<file path="config.mk">
export PLATFORM = asap7
export DESIGN_NAME = reset_sequencer
export DESIGN_NICKNAME = d
export VERILOG_FILES = /design/src/rtl/reset_sequencer.sv
export SDC_FILE = /design/constraint.sdc
export NUM_CORES = 1
export LEC_CHECK = 0
export BUFFER_PORTS_ARGS = -buffer_cell BUFx4_ASAP7_75t_R
export CORE_MARGIN = 1
export CORE_UTILIZATION = 40
export CORNER = TC
export DETAILED_ROUTE_END_ITERATION = 6
export GPL_ROUTABILITY_DRIVEN = 0
export SLEW_MARGIN = 20
export SYNTH_ARGS = -nofsm -noshare
export SYNTH_HDL_FRONTEND = slang
export SYNTH_SLANG_ARGS = --single-unit
</file>
<file path="constraint.sdc">
# times in ps, capacitances in fF
create_clock -name clk -period 430 [get_ports clk]
set_input_delay 86 -clock clk [delete_from_list [all_inputs] [get_ports clk]]
set_output_delay 86 -clock clk [all_outputs]
set_load 5 [all_outputs]
</file>
<file path="src/rtl/reset_sequencer.sv">
// Reset sequencer: waits for a filtered clock lock, holds downstream reset for a fixed
// time, then releases it; re-enters the sequence on lock loss or software reset.
module reset_sequencer #(
   parameter int unsigned LOCK_FILTER = 16,
   parameter int unsigned HOLD_CYCLES = 1024
) (
   input  logic       clk,
   input  logic       resetn,
   input  logic       locked,
   input  logic       soft_reset,
   output logic       resetn_out,
   output logic       ready,
   output logic [1:0] state,
   output logic [7:0] reset_count
);

   typedef enum logic [1:0] {
      StRst      = 2'b00,
      StWaitLock = 2'b01,
      StHold     = 2'b10,
      StRun      = 2'b11
   } state_e;

   localparam logic [15:0] FilterLast = 16'(LOCK_FILTER - 1);
   localparam logic [15:0] HoldLast   = 16'(HOLD_CYCLES - 1);

   logic [1:0]  rst_sync_q;
   logic [1:0]  lock_sync_q;
   logic        locked_s;
   state_e      state_q;
   logic [15:0] filter_q;
   logic [15:0] hold_q;

   // Internal reset asserts with resetn, releases two edges after resetn rises.
   always_ff @(posedge clk or negedge resetn) begin
      if (!resetn) begin
         rst_sync_q <= 2'b00;
      end else begin
         rst_sync_q <= {rst_sync_q[0], 1'b1};
      end
   end

   always_ff @(posedge clk or negedge resetn) begin
      if (!resetn) begin
         lock_sync_q <= 2'b00;
      end else begin
         lock_sync_q <= {lock_sync_q[0], locked};
      end
   end

   assign locked_s = lock_sync_q[1];

   // resetn_out/ready are updated on every transition into or out of RUN.
   always_ff @(posedge clk or negedge resetn) begin
      if (!resetn) begin
         state_q     <= StRst;
         filter_q    <= '0;
         hold_q      <= '0;
         resetn_out  <= 1'b0;
         ready       <= 1'b0;
         reset_count <= '0;
      end else begin
         case (state_q)
            StRst: begin
               if (rst_sync_q[1]) begin
                  state_q  <= StWaitLock;
                  filter_q <= '0;
               end
            end
            StWaitLock: begin
               if (!locked_s) begin
                  filter_q <= '0;
               end else if (filter_q == FilterLast) begin
                  state_q <= StHold;
                  hold_q  <= '0;
               end else begin
                  filter_q <= filter_q + 16'd1;
               end
            end
            StHold: begin
               if (!locked_s) begin
                  state_q  <= StWaitLock;
                  filter_q <= '0;
               end else if (soft_reset) begin
                  hold_q <= '0;
               end else if (hold_q == HoldLast) begin
                  state_q    <= StRun;
                  resetn_out <= 1'b1;
                  ready      <= 1'b1;
               end else begin
                  hold_q <= hold_q + 16'd1;
               end
            end
            StRun: begin
               if (!locked_s || soft_reset) begin
                  resetn_out <= 1'b0;
                  ready      <= 1'b0;
                  if (reset_count != 8'hff) begin
                     reset_count <= reset_count + 8'd1;
                  end
                  // Lock loss wins over a simultaneous soft reset.
                  if (!locked_s) begin
                     state_q  <= StWaitLock;
                     filter_q <= '0;
                  end else begin
                     state_q <= StHold;
                     hold_q  <= '0;
                  end
               end
            end
            default: begin
               state_q <= StRst;
            end
         endcase
      end
   end

   assign state = state_q;

endmodule

</file>
==> flow_summary_export.csv, run 1 <==
group,metric,value,unit
grt,grt_pass1_wl,1.22,mm
timing,setup_slack,87.8,ps
worst_setup_path,slowest_delay,87,ps
synth,synth-async-reset-ratio,1.00,
drt,drt_wl_total,716,µm
placed_design,placedInstanceArea,45.4,µm²
synth,yosys.area.top_type,"DFFASRHQNx1",
drt,wl_per_cell,1.69,µm
clock_network,clockBufferDepth,2,
timing,rsz0062_at_grt,"no",
worst_setup_path,cp_num_buf_inv,0,
clock_network,cts_tree,"done",
worst_setup_path,critPathLaunchType,"flip-flop",
finish,final_cells,423,
timing,tightest_slew,123,ps
synth,synth_common_cells,"47 x DFFASRHQNx1, 43 x INVx1, 19 x AND2x2, 19 x OR4x1",
drt,route.antenna.remaining_nets,0,
grt,track_usage,0.0628,
finish,drive_gt1_frac,0.226,
floorplan,num_rows,37,
drt,viasPerCell,6.59,
floorplan,die-area,146,µm²
timing,slew_headroom,0.616,
floorplan,die-height,12.1,µm
clock_network,cts-root-buf,"BUFx2",
clock_network,cts_made_buffers,5,
finish,stdcell_area,46.1,µm²
timing,hold_violations,0,
clock_network,clk_latency,59,ps
floorplan,core_region_area,100,µm²
placed_design,numPlacedInstances,415,
finish,finish.utilization,0.460,
finish,diodes,0,
synth,synth_cell_types,35,
pwr,finalPower,0.362,mW
finish,fill_cells,528,
worst_setup_path,endpoint_kind,"flip-flop",
worst_setup_path,crit_top_cell,"OR3x1",
status,run_status,"finished, final reports clean",
finish,multi_input_area,19.5,µm²
grt,gr-total-overflow,0,
pwr,leakage,31.9,nW
floorplan,die_w,12.1,µm
worst_setup_path,r2r_setup_slack,88,ps
synth,synthMostInstantiatedCell,"DFFASRHQNx1",
pwr,power_density,7840,nW/µm²
clock_network,cts_resized,0,
drt,wl_m3,369,µm
placed_design,hpwl,503,µm
timing,whs,27.8,ps
synth,synth_flop_cell,"DFFASRHQNx1",
grt,grt_pass1_vias,2634,
synth,synthesis.area,40.7,µm²
drt,m4_length,43,µm
timing,fin_skew,6.87,ps
drt,drtIter0Drc,54,
placed_design,place_ws,89.2,ps
floorplan,pin_count,16,
worst_setup_path,worstPathArrival,382,ps
drt,vias,2789,
clock_network,post-cts-setup-buffers,0,
synth,synthTopCellsByArea,"DFFASRHQNx1 44%, OR4x1 4.8%, INVx1 4.6%",
timing,fin_crit_sh,0.796,
timing,fin_crit,342,ps
clock_network,clk_pin_slew,43,ps
finish,regArea,17.8,µm²
synth,ys_ff_latch,47,
synth,yosys_warnings,1,
worst_setup_path,cp_cell_sequence,"OR5x1 > OR4x1 > OR3x1 > OR3x1 > OAI21x1",
timing,slew_violations,0,
job,max_cap_viol_count,0,
pwr,max-vdd-ir-drop,0.00203,V
drt,drc_errors,0,
grt,grt_max_degree,48,
worst_setup_path,crit_fanout,10,
synth,synth.avg_cell_area,0.140,µm²
clock_network,cts_max_level,2,
drt,routedLengthm2,288,µm
worst_setup_path,cp.required,470,ps
hold_path,hold_path_class,"in2reg",
synth,synth.top_cell.area_share,0.438,
placed_design,io_buffers,15,
worst_setup_path,crit_family,"simple AND/OR/NAND/NOR gates",
timing,setup_viol,0,
floorplan,initial_core_util,0.406,
clock_network,clkSinkCount,47,
finish,fin_nets,352,
timing,finalSetupTns,0,ps
synth,synth_seq_area_share,0.438,
clock_network,holdBufCountCts,0,
worst_setup_path,cpMaxStageDelayCell,"DFFASRHQNx1",
worst_setup_path,crit_type,"reg2reg",
drt,drt_pass1_iterations,4,
finish,area_growth,13.3,%
synth,syn_inst,291,
timing,fmax,2.92,GHz
layer usage:
layer / up-vias / GRT usage / part of all wire
M2: 1578 / 0.140 / 0.40
M3: 103 / 0.129 / 0.52
M5: 0 / 0.0173 / 0.020
M7: - / 0 / 0
M6: 0 / 0 / 0
M1: 1093 / - / -
M4: 15 / 0.0203 / 0.060
cell usage in the layout, fill, tap and decap left out, types with 2 or more instances in the layout:
master / netlist / layout
NOR3x1: 5 / 5
OAI21x1: 11 / 11
INVx1: 43 / 43
XNOR2x2: 2 / 2
AND5x1: 6 / 6
OR4x1: 19 / 19
BUFx4: 0 / 15
DFFASRHQNx1: 47 / 47
BUFx3: 4 / 4
OR3x1: 18 / 18
TIEHIx1: 1 / 48
INVx4: 0 / 2
AOI21x1: 2 / 2
OA21x2: 14 / 14
BUFx2: 9 / 5
AO221x1: 12 / 12
OR3x2: 2 / 2
AO21x1: 8 / 8
AND4x1: 6 / 6
OR5x1: 4 / 4
NOR2x1: 13 / 13
NAND2x1: 4 / 4
AND3x1: 18 / 18
AND2x2: 19 / 19
OA211x2: 4 / 4
AOI211x1: 2 / 2
OR2x2: 6 / 6
OA22x2: 2 / 2
power by group:
group	internal, mW	switching, mW	total [mW]
registers	0.113	0.0249	0.138
logic	0.0694	0.0871	0.157
clock network	0.0239	0.0436	0.0675
total	0.206	0.156	0.362
cell families after synthesis:
| group | count (synthesis) | synth area share |
|---|---|---|
| buffers and inverters | 59 | 0.0810 |
| AO/OA/AOI/OAI | 58 | 0.172 |
| flip-flops | 47 | 0.438 |
| XOR/XNOR | 3 | 0.0122 |
| AND/OR/NAND/NOR | 123 | 0.296 |
| other | 1 | 0.00107 |
worst reg2reg max path, stage by stage (launching register included):
cell and delay, ps:
DFFASRHQNx1 87, OR5x1 73, OR4x1 78, OR3x1 45, OR3x1 34, OAI21x1 9
flip-flops by register name (all words and copies together) (netlist names):
signal       count
rst_sync_q       2
reset_count      8
state            2
hold_q          16
ready            1
lock_sync_q      2
filter_q        16
path summary, 6_finish.rpt:
path,start,to,depth (start not counted)
min in group asynchronous,resetn,filter_q[15]$_DFFE_PN0P_,1
max reg2reg,filter_q[3]$_DFFE_PN0P_,filter_q[15]$_DFFE_PN0P_,5
max,filter_q[3]$_DFFE_PN0P_,filter_q[15]$_DFFE_PN0P_,5
max in group asynchronous,resetn,reset_count[4]$_DFFE_PN0P_,1
min reg2reg,lock_sync_q[0]$_DFF_PN0_,lock_sync_q[1]$_DFF_PN0_,1
min,locked,lock_sync_q[0]$_DFF_PN0_,1
cell type report:
type                            instances  share of cell area
Clock buffer                            6              0.0123
Tap cell                               74              0.0468
Inverter                               43              0.0408
Tie cell                               48              0.0455
Sequential cell                        47               0.386
Clock inverter                          2             0.00379
Timing Repair Buffer                   19              0.0408
Multi-Input combinational cell        184               0.424
(Power assumes the default switching activity.)
==> run 2: changes to the inputs <==
--- a/config.mk
+++ b/config.mk
@@ -5,6 +5,7 @@
 export SDC_FILE = /design/constraint.sdc
 export NUM_CORES = 1
 export LEC_CHECK = 0
+export ABC_AREA = 1
 export BUFFER_PORTS_ARGS = -buffer_cell BUFx4_ASAP7_75t_R
 export CORE_MARGIN = 1
 export CORE_UTILIZATION = 40
==> constraint.sdc (replaced) <==
# times in ps, capacitances in fF
create_clock -name clk -period 290 [get_ports clk]
set_input_delay 58 -clock clk [delete_from_list [all_inputs] [get_ports clk]]
set_output_delay 58 -clock clk [all_outputs]
set_load 5 [all_outputs]
==> run 2 against run 1 <==
Effect of this change:
- total power increased by 130%
- combinational power rose to 3.1 times the previous value
- clock-buffer cell count did not move
- register-to-register slack got worse by 79 ps
- via count rose by 13%
- largest cell class unchanged
==> flow_summary_export.csv, run 2 <==
group,metric,value,unit
synth,yosys_warnings,1,
grt,grt_max_degree,48,
finish,final_cell_mix,"50 x INVx1, 49 x NAND2x1, 48 x TIEHIx1",
floorplan,initial_core_util,0.412,
placed_design,hpwl,616,µm
floorplan,pin_count,16,
synth,syn_inst,362,
synth,synth_common_cells,"51 x NAND2x1, 50 x INVx1, 47 x DFFASRHQNx1",
synth,synthesis.area,49.0,µm²
worst_setup_path,worstPathArrival,323,ps
worst_setup_path,cp.required,331,ps
worst_setup_path,r2r_end,"filter_q[15]$_DFFE_PN0P_",
worst_setup_path,critPathLaunchType,"flip-flop",
finish,largestRegisters,"filter_q: 16 flops, hold_q: 16 flops, reset_count: 8 flops",
synth,synth_seq_area_share,0.364,
drt,drt_wl_total,808,µm
clock_network,clk_latency,59,ps
pwr,seqPwrFrac,0.289,
grt,gr-total-overflow,0,
synth,synthMostInstantiatedCell,"NAND2x1",
timing,slew_violations,0,
finish,final_common_cell,"INVx1",
synth,synth-async-reset-ratio,1.00,
worst_setup_path,r2r_setup_slack,8,ps
grt,busiest_layer,"M2",
timing,setup_viol,0,
timing,fin_skew,3.88,ps
clock_network,cts-root-buf,"BUFx4",
hold_path,hold_path_class,"in2async",
pwr,max-vdd-ir-drop,0.00543,V
finish,drive_gt1_frac,0.281,
pwr,leakage,46.1,nW
pwr,power_density,14400,nW/µm²
worst_setup_path,worstReg2RegStart,"state[1]$_DFFE_PN0P_",
worst_setup_path,endpoint_kind,"flip-flop",
worst_setup_path,crit_fanout,6,
synth,synth.top_cell.area_share,0.364,
finish,area_growth,20.6,%
pwr,swShare,0.462,
floorplan,die-area,171,µm²
drt,route.antenna.remaining_nets,0,
floorplan,core_region_area,119,µm²
status,run_status,"finished, final reports clean",
synth,ys_ff_latch,47,
timing,fin_crit_sh,0.971,
pwr,switchingPower,0.392,mW
timing,fin_crit,282,ps
synth,synthTopCellsByArea,"DFFASRHQNx1 36%, NAND2x1 9.1%, NOR2x1 7.0%",
worst_setup_path,r2r_cells,8,
timing,slew_headroom,0.647,
timing,hold_violations,0,
clock_network,cts_max_level,2,
floorplan,num_rows,40,
grt,grt_use_m3,0.128,
clock_network,clkSinkCount,47,
finish,final_cells,547,
grt,m4_usage,0.0193,
drt,wl_per_cell,1.48,µm
worst_setup_path,crit_type,"reg2reg",
finish,finish.utilization,0.497,
grt,grt_pass1_wl,1.38,mm
synth,yosys.area.top_type,"DFFASRHQNx1",
clock_network,cts_tree,"done",
finish,fin_nets,470,
drt,vias,3155,
grt,track_usage,0.0623,
drt,viasPerCell,5.77,
grt,grt_pass1_vias,3017,
placed_design,numPlacedInstances,524,
pwr,intPower,0.456,mW
placed_design,io_buffers,15,
timing,fmax,3.55,GHz
drt,drt_pass1_iterations,3,
timing,setup_slack,8.42,ps
grt,grt.m2_usage,0.144,
placed_design,place_ws,0.173,ps
finish,fill_cells,635,
finish,diodes,0,
clock_network,clk_pin_slew,28,ps
job,max_cap_viol_count,0,
timing,tightest_slew,113,ps
synth,synth_cell_types,29,
floorplan,die_w,13.1,µm
drt,drc_errors,0,
clock_network,clockBufferDepth,2,
synth,synth.avg_cell_area,0.135,µm²
pwr,finalPower,0.849,mW
drt,drtIter0Drc,69,
clock_network,cts_made_buffers,5,
pwr,pwr-share-comb,0.579,
pwr,clkPwrFrac,0.131,
floorplan,die-height,13.1,µm
synth,synth_flop_cell,"DFFASRHQNx1",
[run 2: final cells by class]
type                       instances  area, µm²  area share
clock buffer                       6      0.685      0.0116
clock inverter                     2      0.190     0.00321
inverter                          55       2.52      0.0427
multi-input combinational        248       27.5       0.465
sequential                        47       17.8       0.302
tap                               80       2.33      0.0395
tie                               48       2.10      0.0355
timing repair buffer              61       5.95       0.101
[run 2: stage by stage]
step                      cell area, µm²  hold WS, ps  setup TNS (ps)
final                               59.1         15.5               0
after global routing                59.1         15.8          -0.411
after CTS                           58.0         1.89               0
after detailed placement            56.6         47.2               0
after global placement              56.6         46.8               0
after floorplan                     51.1         36.8           -21.8
[run 2: how the worst max path moves through the flow]
stage | cells after the start | startpoint | endpoint | slack, ps
after floorplan | 9 | filter_q[0]$_DFFE_PN0P_ | hold_q[15]$_DFFE_PN0P_ | -3
after global placement | 7 | state[1]$_DFFE_PN0P_ | filter_q[13]$_DFFE_PN0P_ | 4
after detailed placement | 7 | state[1]$_DFFE_PN0P_ | filter_q[15]$_DFFE_PN0P_ | 0.2
after CTS | 8 | hold_q[5]$_DFFE_PN0P_ | hold_q[12]$_DFFE_PN0P_ | 4
after global routing | 9 | hold_q[5]$_DFFE_PN0P_ | hold_q[7]$_DFFE_PN0P_ | -0.4
final | 8 | state[1]$_DFFE_PN0P_ | filter_q[15]$_DFFE_PN0P_ | 8
[run 2: power groups by stage]
stage	clock network, mW	logic [mW]	registers [mW]
4_1_cts	0.115	0.460	0.247
3_5_place_dp	0	0.443	0.252
3_3_place_gp	0	0.440	0.250
6_report	0.111	0.492	0.245
5_1_grt	0.120	0.515	0.249
2_1_floorplan	0	0.364	0.253
[run 2: worst max-delay path, cell delays in order (launching register included)]
cell	delay, ps
DFFASRHQNx1	77
INVx2	26
NAND2x1	15
OR3x1	40
NAND2x1	32
INVx1	24
NAND2x1	25
NAND2x1	13
NAND2x1	14
[run 2: cell families after synthesis]
kind of cell | count (synthesis) | synth area share
and+or+nand+nor | 162 | 0.353
AOI/OAI and AO/OA | 76 | 0.173
buffers and inverters | 66 | 0.0768
DFF | 47 | 0.364
xor gates and xnor gates | 10 | 0.0327
other | 1 | 0.000893
[run 2: per-layer routing]
metal | vias up | wire length, µm
M7 | - | 0
M6 | 0 | 0
M5 | 0 | 8
M4 | 9 | 53
M3 | 96 | 414
M2 | 1749 | 332
M1 | 1301 | -
[run 2: repair_timing]
action                                  CTS  global route
cloned                                    0             0
endpoints found under the setup margin    2            17
endpoints found under the hold margin     0             1
pin swaps                                 0             3
hold buffers                              0             1
gates resized for setup                   0             2
setup buffers                             5             9
==> run 3: changes to the inputs <==
--- a/config.mk
+++ b/config.mk
@@ -5,11 +5,11 @@
 export SDC_FILE = /design/constraint.sdc
 export NUM_CORES = 1
 export LEC_CHECK = 0
-export ABC_AREA = 1
 export BUFFER_PORTS_ARGS = -buffer_cell BUFx4_ASAP7_75t_R
 export CORE_MARGIN = 1
 export CORE_UTILIZATION = 40
 export CORNER = TC
+export CTS_CLUSTER_DIAMETER = 5
 export DETAILED_ROUTE_END_ITERATION = 6
 export GPL_ROUTABILITY_DRIVEN = 0
 export SLEW_MARGIN = 20
==> run 3 against run 2 <==
Effect of this change:
- the run now ends with negative setup slack unresolved
- clock skew up 3.1 ps
- critical endpoint is now filter_q[11]$_DFFE_PN0P_
- combinational power down 43%
- worst hold slack worse by 5.1 ps
- sequential share of layout area up 4.8 points
- clock-buffer cell count up 1
- non-clock buffer count up 9
- die area down 14%
- maximum frequency down 3.0%
- total power down 33%
- sequential cell count unchanged
- critical path type unchanged
==> flow_summary_export.csv, run 3 (synthesis results as in run 1) <==
group,metric,value,unit
worst_setup_path,slowest_delay,75,ps
job,max_cap_viol_count,0,
pwr,intPower,0.336,mW
finish,diodes,0,
floorplan,die-area,146,µm²
clock_network,cts-root-buf,"BUFx2",
timing,hold_violations,0,
worst_setup_path,worstReg2RegStart,"filter_q[0]$_DFFE_PN0P_",
clock_network,cts_made_buffers,5,
placed_design,placedInstanceArea,49.1,µm²
grt,gr-total-overflow,0,
worst_setup_path,crit_fanout,5,
timing,fmax,3.44,GHz
timing,tightest_slew,132,ps
hold_path,hold_path_class,"in2async",
pwr,finalPower,0.572,mW
placed_design,place_ws,-6.64,ps
pwr,power_density,11200,nW/µm²
drt,vias,3045,
drt,route.antenna.remaining_nets,0,
timing,whs,10.5,ps
finish,final_cells,474,
pwr,max-vdd-ir-drop,0.00326,V
pwr,swShare,0.414,
worst_setup_path,cpMaxStageDelayCell,"DFFASRHQNx1",
status,violations,"negative setup slack",
worst_setup_path,worstPathArrival,334,ps
drt,viasPerCell,6.42,
placed_design,hpwl,537,µm
finish,stdcell_area,51.0,µm²
grt,grt_pass1_vias,2818,
drt,routedLengthm2,317,µm
drt,drt_pass1_iterations,4,
finish,fill_cells,538,
worst_setup_path,endpoint_kind,"flip-flop",
drt,wl_per_cell,1.62,µm
grt,track_usage,0.0655,
pwr,switchingPower,0.237,mW
timing,setup_viol,1,
pwr,leakage,42.6,nW
grt,grt_pass1_wl,1.28,mm
timing,slew_violations,0,
finish,fin_nets,403,
worst_setup_path,cp_cell_sequence,"OR5x1 > OR4x1 > BUFx6f > BUFx6f > BUFx3 > NOR3x1 > OA21x2",
placed_design,numPlacedInstances,455,
finish,finish.utilization,0.508,
worst_setup_path,crit_type,"reg2reg",
worst_setup_path,crit_top_cell,"BUFx6f",
floorplan,die_w,12.1,µm
floorplan,die-height,12.1,µm
floorplan,core_region_area,100,µm²
clock_network,cts_tree,"done",
clock_network,clk_pin_slew,44,ps
worst_setup_path,cp.required,334,ps
floorplan,initial_core_util,0.406,
timing,fin_crit,290,ps
clock_network,clockBufferDepth,2,
finish,area_growth,25.2,%
drt,drt_wl_total,767,µm
floorplan,num_rows,37,
drt,drtIter0Drc,75,
drt,drc_errors,0,
worst_setup_path,r2r_end,"filter_q[11]$_DFFE_PN0P_",
timing,slew_headroom,0.589,
timing,fin_skew,6.99,ps
timing,rsz0062_at_grt,"yes",
timing,setup_slack,-0.377,ps
drt,m4_length,39,µm
clock_network,clkSinkCount,47,
drt,wl_m3,397,µm
floorplan,pin_count,16,
pwr,pwr-share-comb,0.492,
finish,largestRegisters,"filter_q: 16 flops, hold_q: 16 flops, reset_count: 8 flops",
worst_setup_path,critPathLaunchType,"flip-flop",
worst_setup_path,r2r_setup_slack,-0.4,ps
finish,drive_gt1_frac,0.328,
clock_network,cts_max_level,2,
pwr,seqPwrFrac,0.333,
worst_setup_path,r2r_cells,7,
finish,final_cell_mix,"48 x TIEHIx1, 48 x BUFx3, 47 x DFFASRHQNx1",
pwr,clkPwrFrac,0.175,
timing,fin_crit_sh,1.00,
placed_design,io_buffers,15,
grt,grt_max_degree,48,
clock_network,clk_latency,58,ps
timing,finalSetupTns,-0.377,ps
status,run_status,"finished with violations",
[run 3: changes by cell type in the layout (fill, tap and decap cells not counted), sizes merged, moves of 12 or more]
| cell | before | now |
|---|---|---|
| AO221 | 0 | 12 |
| AOI21 | 22 | 2 |
| INV | 57 | 44 |
| NAND2 | 56 | 4 |
| NOR2 | 48 | 13 |
| OAI21 | 24 | 11 |
| OR3 | 3 | 20 |
| OR4 | 0 | 19 |
[run 3: final cells by class]
type | instances | area, µm² | share of cell area
repair buffers | 70 | 6.68 | 0.131
multi-input cells | 184 | 19.6 | 0.385
clock buffers | 7 | 0.642 | 0.0126
flip-flops and latches | 47 | 17.8 | 0.350
inverters | 43 | 1.88 | 0.0369
well taps | 74 | 2.16 | 0.0423
clock inverters | 1 | 0.0875 | 0.00172
tie cells | 48 | 2.10 | 0.0412
[run 3: routing by layer]
metal  GRT usage  part of all wire  vias up
M7             0                 0        -
M6             0                 0        0
M5        0.0162             0.017        0
M4        0.0173             0.051       10
M3         0.134              0.52      110
M2         0.152              0.41     1729
M1             -                 -     1196
[run 3: timing repair]
item                                    in CTS  in global routing
hold buffers                                 1                  0
endpoints found under the hold margin        1                  0
setup buffers                                3                  7
resized for setup                            0                  3
pin swaps                                    2                  9
endpoints found under the setup margin      13                 11
[run 3: worst max path at each step]
stage / cells past startpoint / end / startpoint
2_1_floorplan: 6 / filter_q[15]$_DFFE_PN0P_ / filter_q[0]$_DFFE_PN0P_
3_3_place_gp: 7 / filter_q[12]$_DFFE_PN0P_ / filter_q[1]$_DFFE_PN0P_
3_5_place_dp: 7 / filter_q[12]$_DFFE_PN0P_ / filter_q[1]$_DFFE_PN0P_
4_1_cts: 7 / filter_q[12]$_DFFE_PN0P_ / filter_q[3]$_DFFE_PN0P_
5_1_grt: 7 / filter_q[12]$_DFFE_PN0P_ / filter_q[0]$_DFFE_PN0P_
6_report: 7 / filter_q[11]$_DFFE_PN0P_ / filter_q[0]$_DFFE_PN0P_
[run 3: power groups by stage]
stage | Combinational, mW | Sequential [mW] | Clock, mW
global placement | 0.264 | 0.201 | 0
detailed placement | 0.265 | 0.202 | 0
CTS | 0.277 | 0.194 | 0.103
floorplan | 0.193 | 0.201 | 0
global route | 0.294 | 0.194 | 0.106
finish | 0.281 | 0.191 | 0.100
[run 3: critical path: cells and delay by family, from the launching register on]
| family | cells | cell delay [ps] |
|---|---|---|
| flops | 1 | 75 |
| simple gates | 3 | 118 |
| buf+inv | 3 | 61 |
| compound gates | 1 | 22 |
